**src/rtl/seg7_pkg.sv**
```systemverilog
// Shared constants for the seven-segment receiver: legal digit patterns,
// the blank terminator and the receiver FSM states.
package seg7_pkg;

    // Bit order is {g,f,e,d,c,b,a}; a 1 means the segment is lit.
    localparam logic [6:0] SEG_0     = 7'h3F;
    localparam logic [6:0] SEG_1     = 7'h06;
    localparam logic [6:0] SEG_2     = 7'h5B;
    localparam logic [6:0] SEG_3     = 7'h4F;
    localparam logic [6:0] SEG_4     = 7'h66;
    localparam logic [6:0] SEG_5     = 7'h6D;
    localparam logic [6:0] SEG_6     = 7'h7C;
    localparam logic [6:0] SEG_7     = 7'h07;
    localparam logic [6:0] SEG_8     = 7'h7F;
    localparam logic [6:0] SEG_9     = 7'h67;
    localparam logic [6:0] SEG_BLANK = 7'h00;

    typedef enum logic {
        COLLECT = 1'b0,
        HOLD    = 1'b1
    } rx_state_e;

endpackage

```
**src/rtl/seg7_decode.sv**
```systemverilog
// Purely combinational pattern decoder: maps one segment pattern to a BCD
// digit and flags whether it is a legal digit or the blank terminator.
module seg7_decode
    import seg7_pkg::*;
(
    input  logic [6:0] seg_i,
    output logic [3:0] digit_o,
    output logic       legal_o,
    output logic       blank_o
);

    // Anything not listed (including near-miss variants such as a 6 with
    // segment a lit) falls through to illegal.
    always_comb begin
        digit_o = 4'd0;
        legal_o = 1'b1;
        blank_o = 1'b0;
        case (seg_i)
            SEG_0:     digit_o = 4'd0;
            SEG_1:     digit_o = 4'd1;
            SEG_2:     digit_o = 4'd2;
            SEG_3:     digit_o = 4'd3;
            SEG_4:     digit_o = 4'd4;
            SEG_5:     digit_o = 4'd5;
            SEG_6:     digit_o = 4'd6;
            SEG_7:     digit_o = 4'd7;
            SEG_8:     digit_o = 4'd8;
            SEG_9:     digit_o = 4'd9;
            SEG_BLANK: begin
                legal_o = 1'b0;
                blank_o = 1'b1;
            end
            default:   legal_o = 1'b0;
        endcase
    end

endmodule

```
**src/rtl/seg7_to_bcd_rx.sv**
```systemverilog
// Collects a stream of seven-segment digit patterns into a packed BCD word,
// first digit most significant, and hands the word out on a ready/valid port.
module seg7_to_bcd_rx
    import seg7_pkg::*;
#(
    parameter int DIGITS = 4
) (
    input  logic                  clk,
    input  logic                  reset,
    input  logic [6:0]            seg_in,
    input  logic                  seg_valid,
    output logic                  seg_ready,
    output logic [4*DIGITS-1:0]   bcd_out,
    output logic                  bcd_valid,
    input  logic                  bcd_ready,
    output logic                  err
);

    localparam int              CW         = $clog2(DIGITS + 1);
    localparam logic [CW-1:0]   FULL_COUNT = CW'(DIGITS);

    rx_state_e             state_q, state_d;
    logic [4*DIGITS-1:0]   word_q, word_d;
    logic [CW-1:0]         count_q, count_d;
    logic                  err_q, err_d;

    logic [3:0]            digit;
    logic                  legal;
    logic                  blank;
    logic [CW-1:0]         countInc;
    logic                  accept;

    seg7_decode u_decode (
        .seg_i   (seg_in),
        .digit_o (digit),
        .legal_o (legal),
        .blank_o (blank)
    );

    // Handshake outputs come straight from state so no input reaches them.
    assign seg_ready = (state_q == COLLECT);
    assign bcd_valid = (state_q == HOLD);
    assign bcd_out   = word_q;
    assign err       = err_q;

    assign accept   = seg_valid && (state_q == COLLECT);
    assign countInc = count_q + CW'(1);

    always_ff @(posedge clk) begin
        if (reset) begin
            state_q <= COLLECT;
            word_q  <= '0;
            count_q <= '0;
            err_q   <= 1'b0;
        end else begin
            state_q <= state_d;
            word_q  <= word_d;
            count_q <= count_d;
            err_q   <= err_d;
        end
    end

    // Shifting left leaves zeros above a short word, so an early blank
    // naturally yields a right-aligned result.
    always_comb begin
        state_d = state_q;
        word_d  = word_q;
        count_d = count_q;
        err_d   = 1'b0;
        case (state_q)
            COLLECT: begin
                if (accept) begin
                    if (legal) begin
                        word_d      = word_q << 4;
                        word_d[3:0] = digit;
                        count_d     = countInc;
                        if (countInc == FULL_COUNT) begin
                            state_d = HOLD;
                        end
                    end else if (blank) begin
                        if (count_q != '0) begin
                            state_d = HOLD;
                        end
                    end else begin
                        err_d   = 1'b1;
                        word_d  = '0;
                        count_d = '0;
                    end
                end
            end
            HOLD: begin
                if (bcd_ready) begin
                    state_d = COLLECT;
                    word_d  = '0;
                    count_d = '0;
                end
            end
            default: begin
                state_d = COLLECT;
                word_d  = '0;
                count_d = '0;
            end
        endcase
    end

endmodule

```
**config.mk**
```make
export PLATFORM = asap7
export DESIGN_NAME = seg7_to_bcd_rx
export DESIGN_NICKNAME = d
export VERILOG_FILES = /design/src/rtl/seg7_pkg.sv /design/src/rtl/seg7_decode.sv /design/src/rtl/seg7_to_bcd_rx.sv
export SDC_FILE = /design/constraint.sdc
export NUM_CORES = 1
export LEC_CHECK = 0
export BUFFER_PORTS_ARGS = -buffer_cell BUFx2_ASAP7_75t_R
export CORE_ASPECT_RATIO = 2
export CORE_UTILIZATION = 35
export CORNER = BC
export DETAILED_ROUTE_END_ITERATION = 7
export PLACE_DENSITY = 0.6
export SKIP_LAST_GASP = 1
export SLEW_MARGIN = 20
export SYNTH_ARGS = -nofsm -noshare
export SYNTH_HDL_FRONTEND = slang
export SYNTH_HIERARCHICAL = 1
export SYNTH_MINIMUM_KEEP_SIZE = 0
export SYNTH_SLANG_ARGS = --single-unit
```
**constraint.sdc**
```tcl
# times in ps, capacitances in fF
create_clock -name clk -period 220 [get_ports clk]
set_clock_uncertainty 5 [all_clocks]
set_input_delay 11 -clock clk [delete_from_list [all_inputs] [get_ports clk]]
set_output_delay 11 -clock clk [all_outputs]
set_load 2 [all_outputs]
```
### Word level (Yosys, flattened, before mapping)

Index checks and enable logic that the tools add are counted.

* register bits after elaboration: 21
* input port bits: 11
* output and inout port bits: 19
* word-level logic and storage cells: 48

* $add $sub $neg: 1
* equal/unequal tests: 14
* multiplexer cells: 21
* bitwise gates (word level): 2
* reductions and logical operators: 6

Operator list (number)
* $mux W16: 4
* $eq A7 B7 Y1 const B: 7
* $pmux W4 S9: 1
* $pmux W16 S2: 1
* $eq A7 B3 Y1 const B: 2
* $mux W3: 4
* $reduce_or A10 Y1: 1
* $mux W1: 9
* $eq A7 B6 Y1 const B: 1
* $logic_not A7 Y1: 1
* $pmux W3 S2: 1
* $reduce_or A4 Y1: 1
* $add A3 B1 Y3 const B: 1
* $eq A3 B3 Y1 const B: 1
* $ne A3 B3 Y1 const B: 1
* $reduce_and A3 Y1: 1
* $reduce_bool A3 Y1: 1
* $ne A2 B1 Y1 const B: 1
* $ne A2 B2 Y1 const B: 1
* $not A1 Y1: 2
* $pmux W1 S2: 1
* $logic_and A1 B1 Y1: 1

### Logic depth before layout (Yosys ltp)

Gate-level depths: netlist (run 1).

* word-level depth: 6
* depth in mapped cells: 10
* depth with buffers taken out: 8

### By module

The synthesis (run 1) kept the hierarchy.

By module, submodules not included
* seg7_to_bcd_rx: instances 1, cells each 110, area an instance 13.734 µm², sequential area each 6.124 µm²
* seg7_decode: instances 1, cells each 41, area an instance 3.791 µm², sequential area each 0.000 µm²

### Least setup slack after synthesis (run 1)

Ideal clock, no wire load.

* path type: input -> register
* start point: input port seg_in[5]
* end point: register word_q[4] (netlist: bcd_out[4])
* setup time: 15.4 ps
* arrival: 194.7 ps
* required time: 199.6 ps
* setup slack: 4.9 ps
* cell stages on the path: 9
* buffers on the path: 3
* cell sequence: BUFx6f -> AND2x2 -> AND2x2 -> AND5x1 -> OR5x1 -> BUFx2 -> AND4x2 -> BUFx2 -> AO32x1

* longest elaborated chain between the ends: 6

RTL lines
* start, declared: RTL line seg7_to_bcd_rx.sv:10 `input logic [6:0] seg_in,`
* $eq A7 B6 Y1, or another cell as far along: RTL line seg7_decode.sv:18 `case (seg_i)`
* $reduce_or A10 Y1 (no source line) (*)
* $mux W1 (*): RTL line seg7_decode.sv:18
* net legal: RTL line seg7_to_bcd_rx.sv:28 `logic legal;`
* $mux W16: RTL line seg7_to_bcd_rx.sv:73 `if (legal) begin`
* $mux W16: RTL line seg7_to_bcd_rx.sv:72 `if (accept) begin`
* $pmux W16 S2: RTL line seg7_to_bcd_rx.sv:70 `case (state_q)`
* end signal, assigned: RTL line seg7_to_bcd_rx.sv:57 `word_q <= word_d;`
* end, declared: RTL line seg7_to_bcd_rx.sv:23 `logic [4*DIGITS-1:0] word_q, word_d;`

Mark *: on every way through the listed nets, which the timed path passes. The rest lies on a longest branch. The select of a mux whose other input is x is not followed.
A chain may end at the register's enable or synchronous reset.

### Worst setup path in the final report (run 1)

* start point: input port seg_in[6]
* end point: register word_q[6] (netlist: bcd_out[6])

The elaborated chain is that of the path after synthesis.

==> qor.yml, run 1 <==
outcome: "finished, final reports clean"
diodes: 0
setup_viol: 0
gp_congestion: 0.513
area_growth_pct: 26.5
vias: 1381
clkLatencyLatePin_ps: 35
finalCritPeriodShare: 0.829
ioPinCount: 30
total_power_mw: 0.279
dieArea_um2: 84.1
n_fill_cell: 289
wl_m3_um: 202
yosysWarnings: 33
wl_m4_um: 19
coreArea_um2: 48.3
viasPerCell: 5.35
rsz0062_at_grt: "no"
grt.overflow.total: 0
yosysSeqAreaShare: 0.349
critPathLaunchType: "primary input"
die_h_um: 12.0
synth_nets: 162
seqCellArea_um2: 6.12
cts_setup_buffers: 0
dp_hpwl_um: 288
cp.required_ps: 242
timing.slew.headroom: 0.821
crit_type: "in2reg"
rrSetupSlack_ps: 60
cts_made_buffers: 3
endpoint: "bcd_out[6]"
grt_first_pass_wirelength_um: 600
synth_seq_cells: 21
cts_tree: "built"
critPathMaxFanout: 16
drt-m2-wl_um: 120
crit_arrival_ps: 205
grt_pass1_vias: 1425
crit_start: "seg_in[6]"
final_cell_mix: "INVx1, BUFx2, DFFHQNx1, AO21x1, NOR2x1"
p_per_area_mw_per_mm2: 12600
max_freq_mhz: 5490
num_rows: 36
grt_max_degree: 17
drtIter0Drc: 29
cts.repair.resized: 0
rr_worst_depth: 4
cts_buffer_depth: 2
io_buffers: 29
multi_input_area_um2: 8.73
syn-cell-area_um2: 17.5
peakVddDrop_v: 0.00451
synthesis.instances: 151
cts_root_buffer: "BUFx2"
clk_pin_slew_ps: 27
hp-class: "in2reg"
clock_sinks: 21
start_util: 0.363
period_needed_ps: 182
num-nets-final: 198
die_x_um: 7.00
synth.avg_cell_area_um2: 0.116
synthDistinctLibCells: 28
maxSlewViolCount: 0
drive_gt1_frac: 0.382
wire_per_inst_um: 1.36
drc: 0
worstMarginPinSlew_ps: 57.2
grt_usage: 0.0533
postRouteAntennaNets: 0
rr_endpoint: "bcd_out[6]"
hold_viol_final: 0
leakage_nw: 13.7
dr.pass1.iters: 3
h-tree-depth: 1
routed_wl_um: 352
end_kind: "register"
r2r_start: "bcd_valid"
cap_violations: 0
post-route-util: 0.459
worst min path at each step:
stage	end	depth (start not counted)	start
after floorplan	bcd_valid	2	bcd_ready
after global placement	bcd_valid	3	bcd_ready
after detailed placement	bcd_valid	3	bcd_ready
after CTS	err	4	seg_valid
after global routing	bcd_out[15]	3	seg_valid
final	err	3	reset
cell usage after synthesis, drive strengths merged:
master	instances	area [um2]
AND4	10	1.15
OR3	2	0.190
OR4	4	0.437
NAND2	2	0.233
DFFHQN	21	6.12
OA21	3	0.306
XOR2	1	0.175
AO32	9	1.05
AO22	2	0.262
AND3	10	0.875
OA33	1	0.146
OR2	1	0.0875
BUF	11	1.18
OA211	2	0.233
OR5	2	0.233
INV	34	1.49
NOR3	1	0.160
AND5	4	0.467
AO21	14	1.24
AND2	4	0.350
NOR2	13	1.14
logic make-up (layout without fill, tap and decap cells):
logic type / count (synthesis) / in the layout / synth area share
compound gates: 31 / 31 / 0.185
xor+xnor: 1 / 1 / 0.00998
buf+inv: 45 / 80 / 0.152
flops: 21 / 21 / 0.349
simple gates: 53 / 53 / 0.304
final cells by class:
type / instances / share of cell area
Multi-Input combinational cell: 85 / 0.394
Sequential cell: 21 / 0.276
Timing Repair Buffer: 42 / 0.148
Tap cell: 72 / 0.0947
Inverter: 34 / 0.0671
Clock buffer: 4 / 0.0204
worst max-delay path, stage by stage:
cell and delay, ps:
BUFx2 17, AND3x1 17, AND5x1 20, OR3x2 24
OR5x1 32, INVx1 11, AO21x2 17, OA21x2 30
AO32x1 21
repair_timing:
item	4_1_cts	5_1_grt
endpoints found under the hold margin	1	0
endpoints found under the setup margin	0	0
hold buffers	2	0
power by group:
group | total, mW | switching [mW] | internal [mW]
Combinational | 0.0384 | 0.0215 | 0.0169
Sequential | 0.144 | 0.000336 | 0.144
Clock | 0.0970 | 0.0476 | 0.0494
Total | 0.279 | 0.0694 | 0.210
registers in the layout, summed over array words and instances (netlist names):
name and cells:
count_q 3, bcd_out 16, err 1, bcd_valid 1
per-stage QoR:
| step | hold slack [ps] | TNS, ps | cell area [um2] | setup slack, ps | std cells |
|---|---|---|---|---|---|
| after floorplan | 13.9 | 0 | 17.5 | 4.91 | 151 |
| after global placement | 27.2 | -7.83 | 21.6 | -1.19 | 252 |
| after detailed placement | 27.0 | -25.9 | 21.6 | -3.42 | 252 |
| after CTS | 4.62 | 0 | 22.2 | 39.5 | 258 |
| after global routing | 5.24 | 0 | 22.2 | 34.8 | 258 |
| final | 4.79 | 0 | 22.2 | 37.7 | 258 |
layer usage:
layer	up-vias	global-route usage	share of wire
M2	715	0.0935	0.34
M1	591	-	-
M5	0	0.0204	0.028
M6	0	0	0
M4	15	0.0147	0.054
M7	-	0	0
M3	60	0.126	0.57
(Power assumes the default switching activity.)
==> run 2: changes to the inputs <==
Settings changed: PLACE_DENSITY 0.6 to 0.58.
Clock period 220 ps to 180 ps, I/O delays scaled along.
==> qor.yml, run 2 (same netlist as run 1, synthesis figures left out) <==
pwr-share-seq: 0.509  # -0.006
worstMarginPinSlew_ps: 46.5  # -10.6 ps
diodes: 0  # unchanged
grt.overflow.total: 0  # unchanged
max_freq_mhz: 5750
drc: 0  # unchanged
cp.required_ps: 203  # -40 ps
end_kind: "register"
num_rows: 36  # unchanged
p_per_area_mw_per_mm2: 14900  # +18%
dr.pass1.iters: 3  # unchanged
clkLatencyLatePin_ps: 35  # about the same
rr_worst_depth: 4  # unchanged
peakVddDrop_v: 0.00578  # +28%
coreArea_um2: 48.3  # unchanged
swShare: 0.244  # -0.00438
routed_wl_um: 361  # +2.6%
crit_cells: 9  # unchanged
total_power_mw: 0.346  # +24%
io_buffers: 29  # unchanged
crit_chain: "BUFx2 > AND3x1 > AND5x1 > OR3x2 > OR5x1 > BUFx3 > AND4x2 > AO22x1 > AO21x1"
maxSlewViolCount: 0  # unchanged
vias: 1461  # +5.8%
cts_tree: "built"
wl_m3_um: 208  # +3.0%
power_frac_clock: 0.336  # -0.011
h-tree-depth: 1  # unchanged
cts_buffer_depth: 2  # unchanged
cpLargestDelayFamily: "simple AND/OR/NAND/NOR gates"
p_sw_mw: 0.0843  # +22%
critPathBufInv: 2  # unchanged
grt_usage: 0.0525  # -0.000821
timing.slew.headroom: 0.855  # +0.0332
finalCritPeriodShare: 0.966
die_x_um: 7.00  # unchanged
hold_viol_final: 0  # unchanged
dieArea_um2: 84.1  # unchanged
leakage_nw: 14.7  # +7.2%
post-route-util: 0.480  # +0.0211
start_util: 0.363  # unchanged
grt_first_pass_wirelength_um: 586  # -2.3%
period_needed_ps: 174
drtIter0Drc: 25  # -14%
clock_sinks: 21  # unchanged
rsz0062_at_grt: "no"
p_int_mw: 0.261  # +24%
viasPerCell: 5.43  # +1.5%
comb_power_share: 0.155  # +0.017
cts.repair.resized: 0  # unchanged
die_h_um: 12.0  # unchanged
postRouteAntennaNets: 0  # unchanged
area_growth_pct: 32.4
drive_gt1_frac: 0.421  # +0.0396
crit_arrival_ps: 197  # -8 ps
ioPinCount: 30  # unchanged
dp_hpwl_um: 293  # +1.7%
hp-class: "in2reg"
crit_type: "in2reg"
wire_per_inst_um: 1.34  # -1.6%
rrSetupSlack_ps: 29  # -30 ps
critPathLaunchType: "primary input"
num-nets-final: 209  # +5.6%
critPathMaxFanout: 13  # -3
grt_max_degree: 17  # unchanged
drt-m2-wl_um: 116  # -3.3%
largest_reg_flops: 16  # unchanged
slowest_delay_ps: 38  # +6 ps
grt_pass1_vias: 1418  # -0.49%
gp_congestion: 0.510  # -0.62%
clk_pin_slew_ps: 26  # about the same
cap_violations: 0  # unchanged
slowest_stage: "AND4x2"
holdPathStages: 4  # +1
wl_m4_um: 25  # +32%
setup_viol: 0  # unchanged
final_cell_mix: "BUFx2, INVx1, DFFHQNx1, BUFx3"
cts_root_buffer: "BUFx2"
outcome: "finished, final reports clean"
final_common_cell: "BUFx2"
cts_made_buffers: 3  # unchanged
route.top_layer_used: "M5"
-- run 2: per-layer routing --
| layer | global-route usage | up-vias |
|---|---|---|
| M7 | 0 | - |
| M6 | 0 | 0 |
| M5 | 0.0199 | 0 |
| M4 | 0.0147 | 13 |
| M3 | 0.125 | 71 |
| M2 | 0.0905 | 763 |
| M1 | - | 614 |
-- run 2: timing repair --
| item | 4_1_cts | 5_1_grt |
|---|---|---|
| hold endpoints to repair | 2 | 0 |
| setup buffers | 0 | 1 |
| hold buffers | 4 | 0 |
| endpoints found under the setup margin | 0 | 4 |
-- run 2: per-stage QoR --
| stage | hold slack, ps | worst slack (ps) | setup TNS (ps) | instances | area, um2 |
|---|---|---|---|---|---|
| global placement | 25.8 | -37.6 | -696 | 259 | 22.3 |
| finish | 1.58 | 6.11 | 0 | 269 | 23.2 |
| floorplan | 11.9 | -25.8 | -387 | 151 | 18.0 |
| CTS | 1.57 | 3.13 | 0 | 267 | 23.0 |
| detailed placement | 25.8 | -39.3 | -730 | 259 | 22.3 |
| global route | 2.06 | 3.34 | 0 | 269 | 23.2 |
-- run 2: power groups by stage --
| stage | registers (mW) | clock network [mW] | logic (mW) |
|---|---|---|---|
| after floorplan | 0.183 | 0 | 0.0380 |
| after CTS | 0.176 | 0.118 | 0.0523 |
| final | 0.176 | 0.116 | 0.0534 |
| after detailed placement | 0.183 | 0 | 0.0504 |
| after global routing | 0.176 | 0.123 | 0.0557 |
| after global placement | 0.183 | 0 | 0.0501 |
-- run 2: final timing paths --
| kind | start | endpoint |
|---|---|---|
| max | seg_in[5] | count_q[1] |
| min | reset | bcd_valid |
| max reg2reg | bcd_valid | bcd_out[8] |
| min reg2reg | bcd_out[4] | bcd_out[8] |
-- run 2: layout make-up --
cell class                 count  area, um2
inverter                      34       1.50
timing repair buffer          52       4.07
clock buffer                   4      0.452
tap                           72       2.10
sequential                    21       6.12
fill                         294       25.1
multi-input combinational     86       8.95
-- run 2: worst register-to-register path: stages (launching register included) --
cell      delay, ps
DFFHQNx1         57
NAND2x2          19
AO21x2           18
OA21x2           24
AO32x1           21
==> run 3: changes to the inputs <==
Settings changed: CELL_PAD_IN_SITES_DETAIL_PLACEMENT from default to 0, CELL_PAD_IN_SITES_GLOBAL_PLACEMENT from default to 1, PLACE_DENSITY 0.58 to 0.71.
==> qor.yml, run 3 (same netlist as run 1, synthesis figures left out) <==
start_util: 0.363  # unchanged
drtIter0Drc: 33  # +32%
num-nets-final: 207  # -0.96%
vias: 1446  # -1.0%
critPathLaunchType: "primary input"
clk_pin_slew_ps: 27  # about the same
outcome: "finished, final reports clean"
cpLargestDelayFamily: "simple AND/OR/NAND/NOR gates"
wire_per_inst_um: 1.40  # +4.7%
cp.required_ps: 203  # about the same
die_x_um: 7.00  # unchanged
num_rows: 36  # unchanged
peakVddDrop_v: 0.00542  # -6.2%
max_freq_mhz: 5700  # -0.92%
crit_type: "in2reg"
clkLatencyLatePin_ps: 35  # about the same
grt_max_degree: 17  # unchanged
post-route-util: 0.477  # -0.00332
largest_reg_flops: 16  # unchanged
routed_wl_um: 375  # +3.9%
dp_hpwl_um: 298  # +1.7%
worstMarginPinSlew_ps: 60.1  # +13.6 ps
viasPerCell: 5.42  # -0.29%
io_buffers: 29  # unchanged
route.top_layer_used: "M5"
h-tree-depth: 1  # unchanged
die_h_um: 12.0  # unchanged
cts.repair.resized: 0  # unchanged
finalCritPeriodShare: 0.975  # +0.00901
setup_viol: 0  # unchanged
drc: 0  # unchanged
hold_viol_final: 0  # unchanged
area_growth_pct: 31.4
final_common_cell: "BUFx2"
grt_first_pass_wirelength_um: 615  # +4.9%
drive_gt1_frac: 0.415  # -0.00594
postRouteAntennaNets: 0  # unchanged
wl_m3_um: 218  # +4.8%
period_needed_ps: 176  # +1.62 ps
grt_pass1_vias: 1472  # +3.8%
critPathMaxFanout: 13  # unchanged
final_cell_mix: "BUFx2, INVx1, DFFHQNx1, BUFx3"
rsz0062_at_grt: "no"
slowest_stage: "AND4x2"
n_fill_cell: 294  # unchanged
gp_congestion: 0.556  # +9.0%
drt-m2-wl_um: 115  # -0.86%
coreArea_um2: 48.3  # unchanged
wl_m4_um: 27  # +8.0%
crit_chain: "BUFx2 > AND3x1 > AND5x1 > OR3x2 > OR5x1 > BUFx3 > AND4x2 > AO22x1 > AO21x1"
grt.overflow.total: 0  # unchanged
dieArea_um2: 84.1  # unchanged
hold_slack_ps: 1.11  # -0.474 ps
p_per_area_mw_per_mm2: 15100  # +1.2%
grt_usage: 0.0545  # +0.00198
hp-class: "in2reg"
ioPinCount: 30  # unchanged
cts_buffer_depth: 2  # unchanged
cts_root_buffer: "BUFx2"
cts_made_buffers: 3  # unchanged
diodes: 0  # unchanged
end_kind: "register"
cts_tree: "built"
crit_arrival_ps: 198  # +2 ps
timing.slew.headroom: 0.812  # -0.0425
clock_sinks: 21  # unchanged
critPathBufInv: 2  # unchanged
dr.pass1.iters: 3  # unchanged
slowest_delay_ps: 38  # about the same
cap_violations: 0  # unchanged
maxSlewViolCount: 0  # unchanged
leakage_nw: 14.4  # -1.8%
## run 3: changes by cell type in the layout (fill, tap and decap cells not counted), sizes merged
cell	delta
BUF	-2
## run 3: power by group
| part | total, mW | internal [mW] | switching, mW |
|---|---|---|---|
| Clock | 0.118 | 0.0604 | 0.0580 |
| Sequential | 0.176 | 0.175 | 0.000418 |
| Combinational | 0.0531 | 0.0250 | 0.0281 |
| Total | 0.347 | 0.261 | 0.0866 |
## run 3: metrics by stage
| step | instance area [um2] | total power, mW | worst slack [ps] | setup TNS (ps) | std cells |
|---|---|---|---|---|---|
| 2_1_floorplan | 18.0 | 0.221 | -25.8 | -387 | 151 |
| 3_3_place_gp | 22.3 | 0.233 | -36.7 | -678 | 259 |
| 3_5_place_dp | 22.3 | 0.234 | -39.2 | -724 | 259 |
| 4_1_cts | 22.9 | 0.347 | 4.24 | 0 | 266 |
| 5_1_grt | 23.0 | 0.355 | 0.573 | 0 | 267 |
| 6_report | 23.0 | 0.347 | 4.48 | 0 | 267 |
## run 3: path summary, 6_finish.rpt
kind / depth (start not counted) / slack (ps) / end / start
worst max register to register: 4 / 21 / bcd_out[7] / bcd_valid
worst min register to register: 2 / 42 / bcd_out[6] / bcd_out[2]
worst min-delay path: 4 / 1 / err / reset
worst max-delay path: 9 / 4 / count_q[1] / seg_in[5]
## run 3: repair_timing
action	CTS	global route
hold buffers	3	0
hold endpoints to repair	2	0
setup buffers	0	0
setup endpoints to repair	0	2
## run 3: final cells by class
| class | count | area, um2 | share of cell area |
|---|---|---|---|
| inverter | 34 | 1.50 | 0.0652 |
| sequential | 21 | 6.12 | 0.266 |
| clock buffer | 4 | 0.452 | 0.0196 |
| multi-input combinational | 86 | 8.95 | 0.389 |
| tap | 72 | 2.10 | 0.0911 |
| timing repair buffer | 50 | 3.91 | 0.170 |
## run 3: layer usage
layer,vias up,GRT usage
M1,611,-
M2,750,0.0903
M3,74,0.132
M4,11,0.0133
M5,0,0.0237
M6,0,0
M7,-,0
## run 3: worst register-to-register path, stage by stage (launching register included)
cell      delay [ps]
DFFHQNx1          62
NAND2x2           22
AO21x2            18
OA21x2            24
AO32x1            21
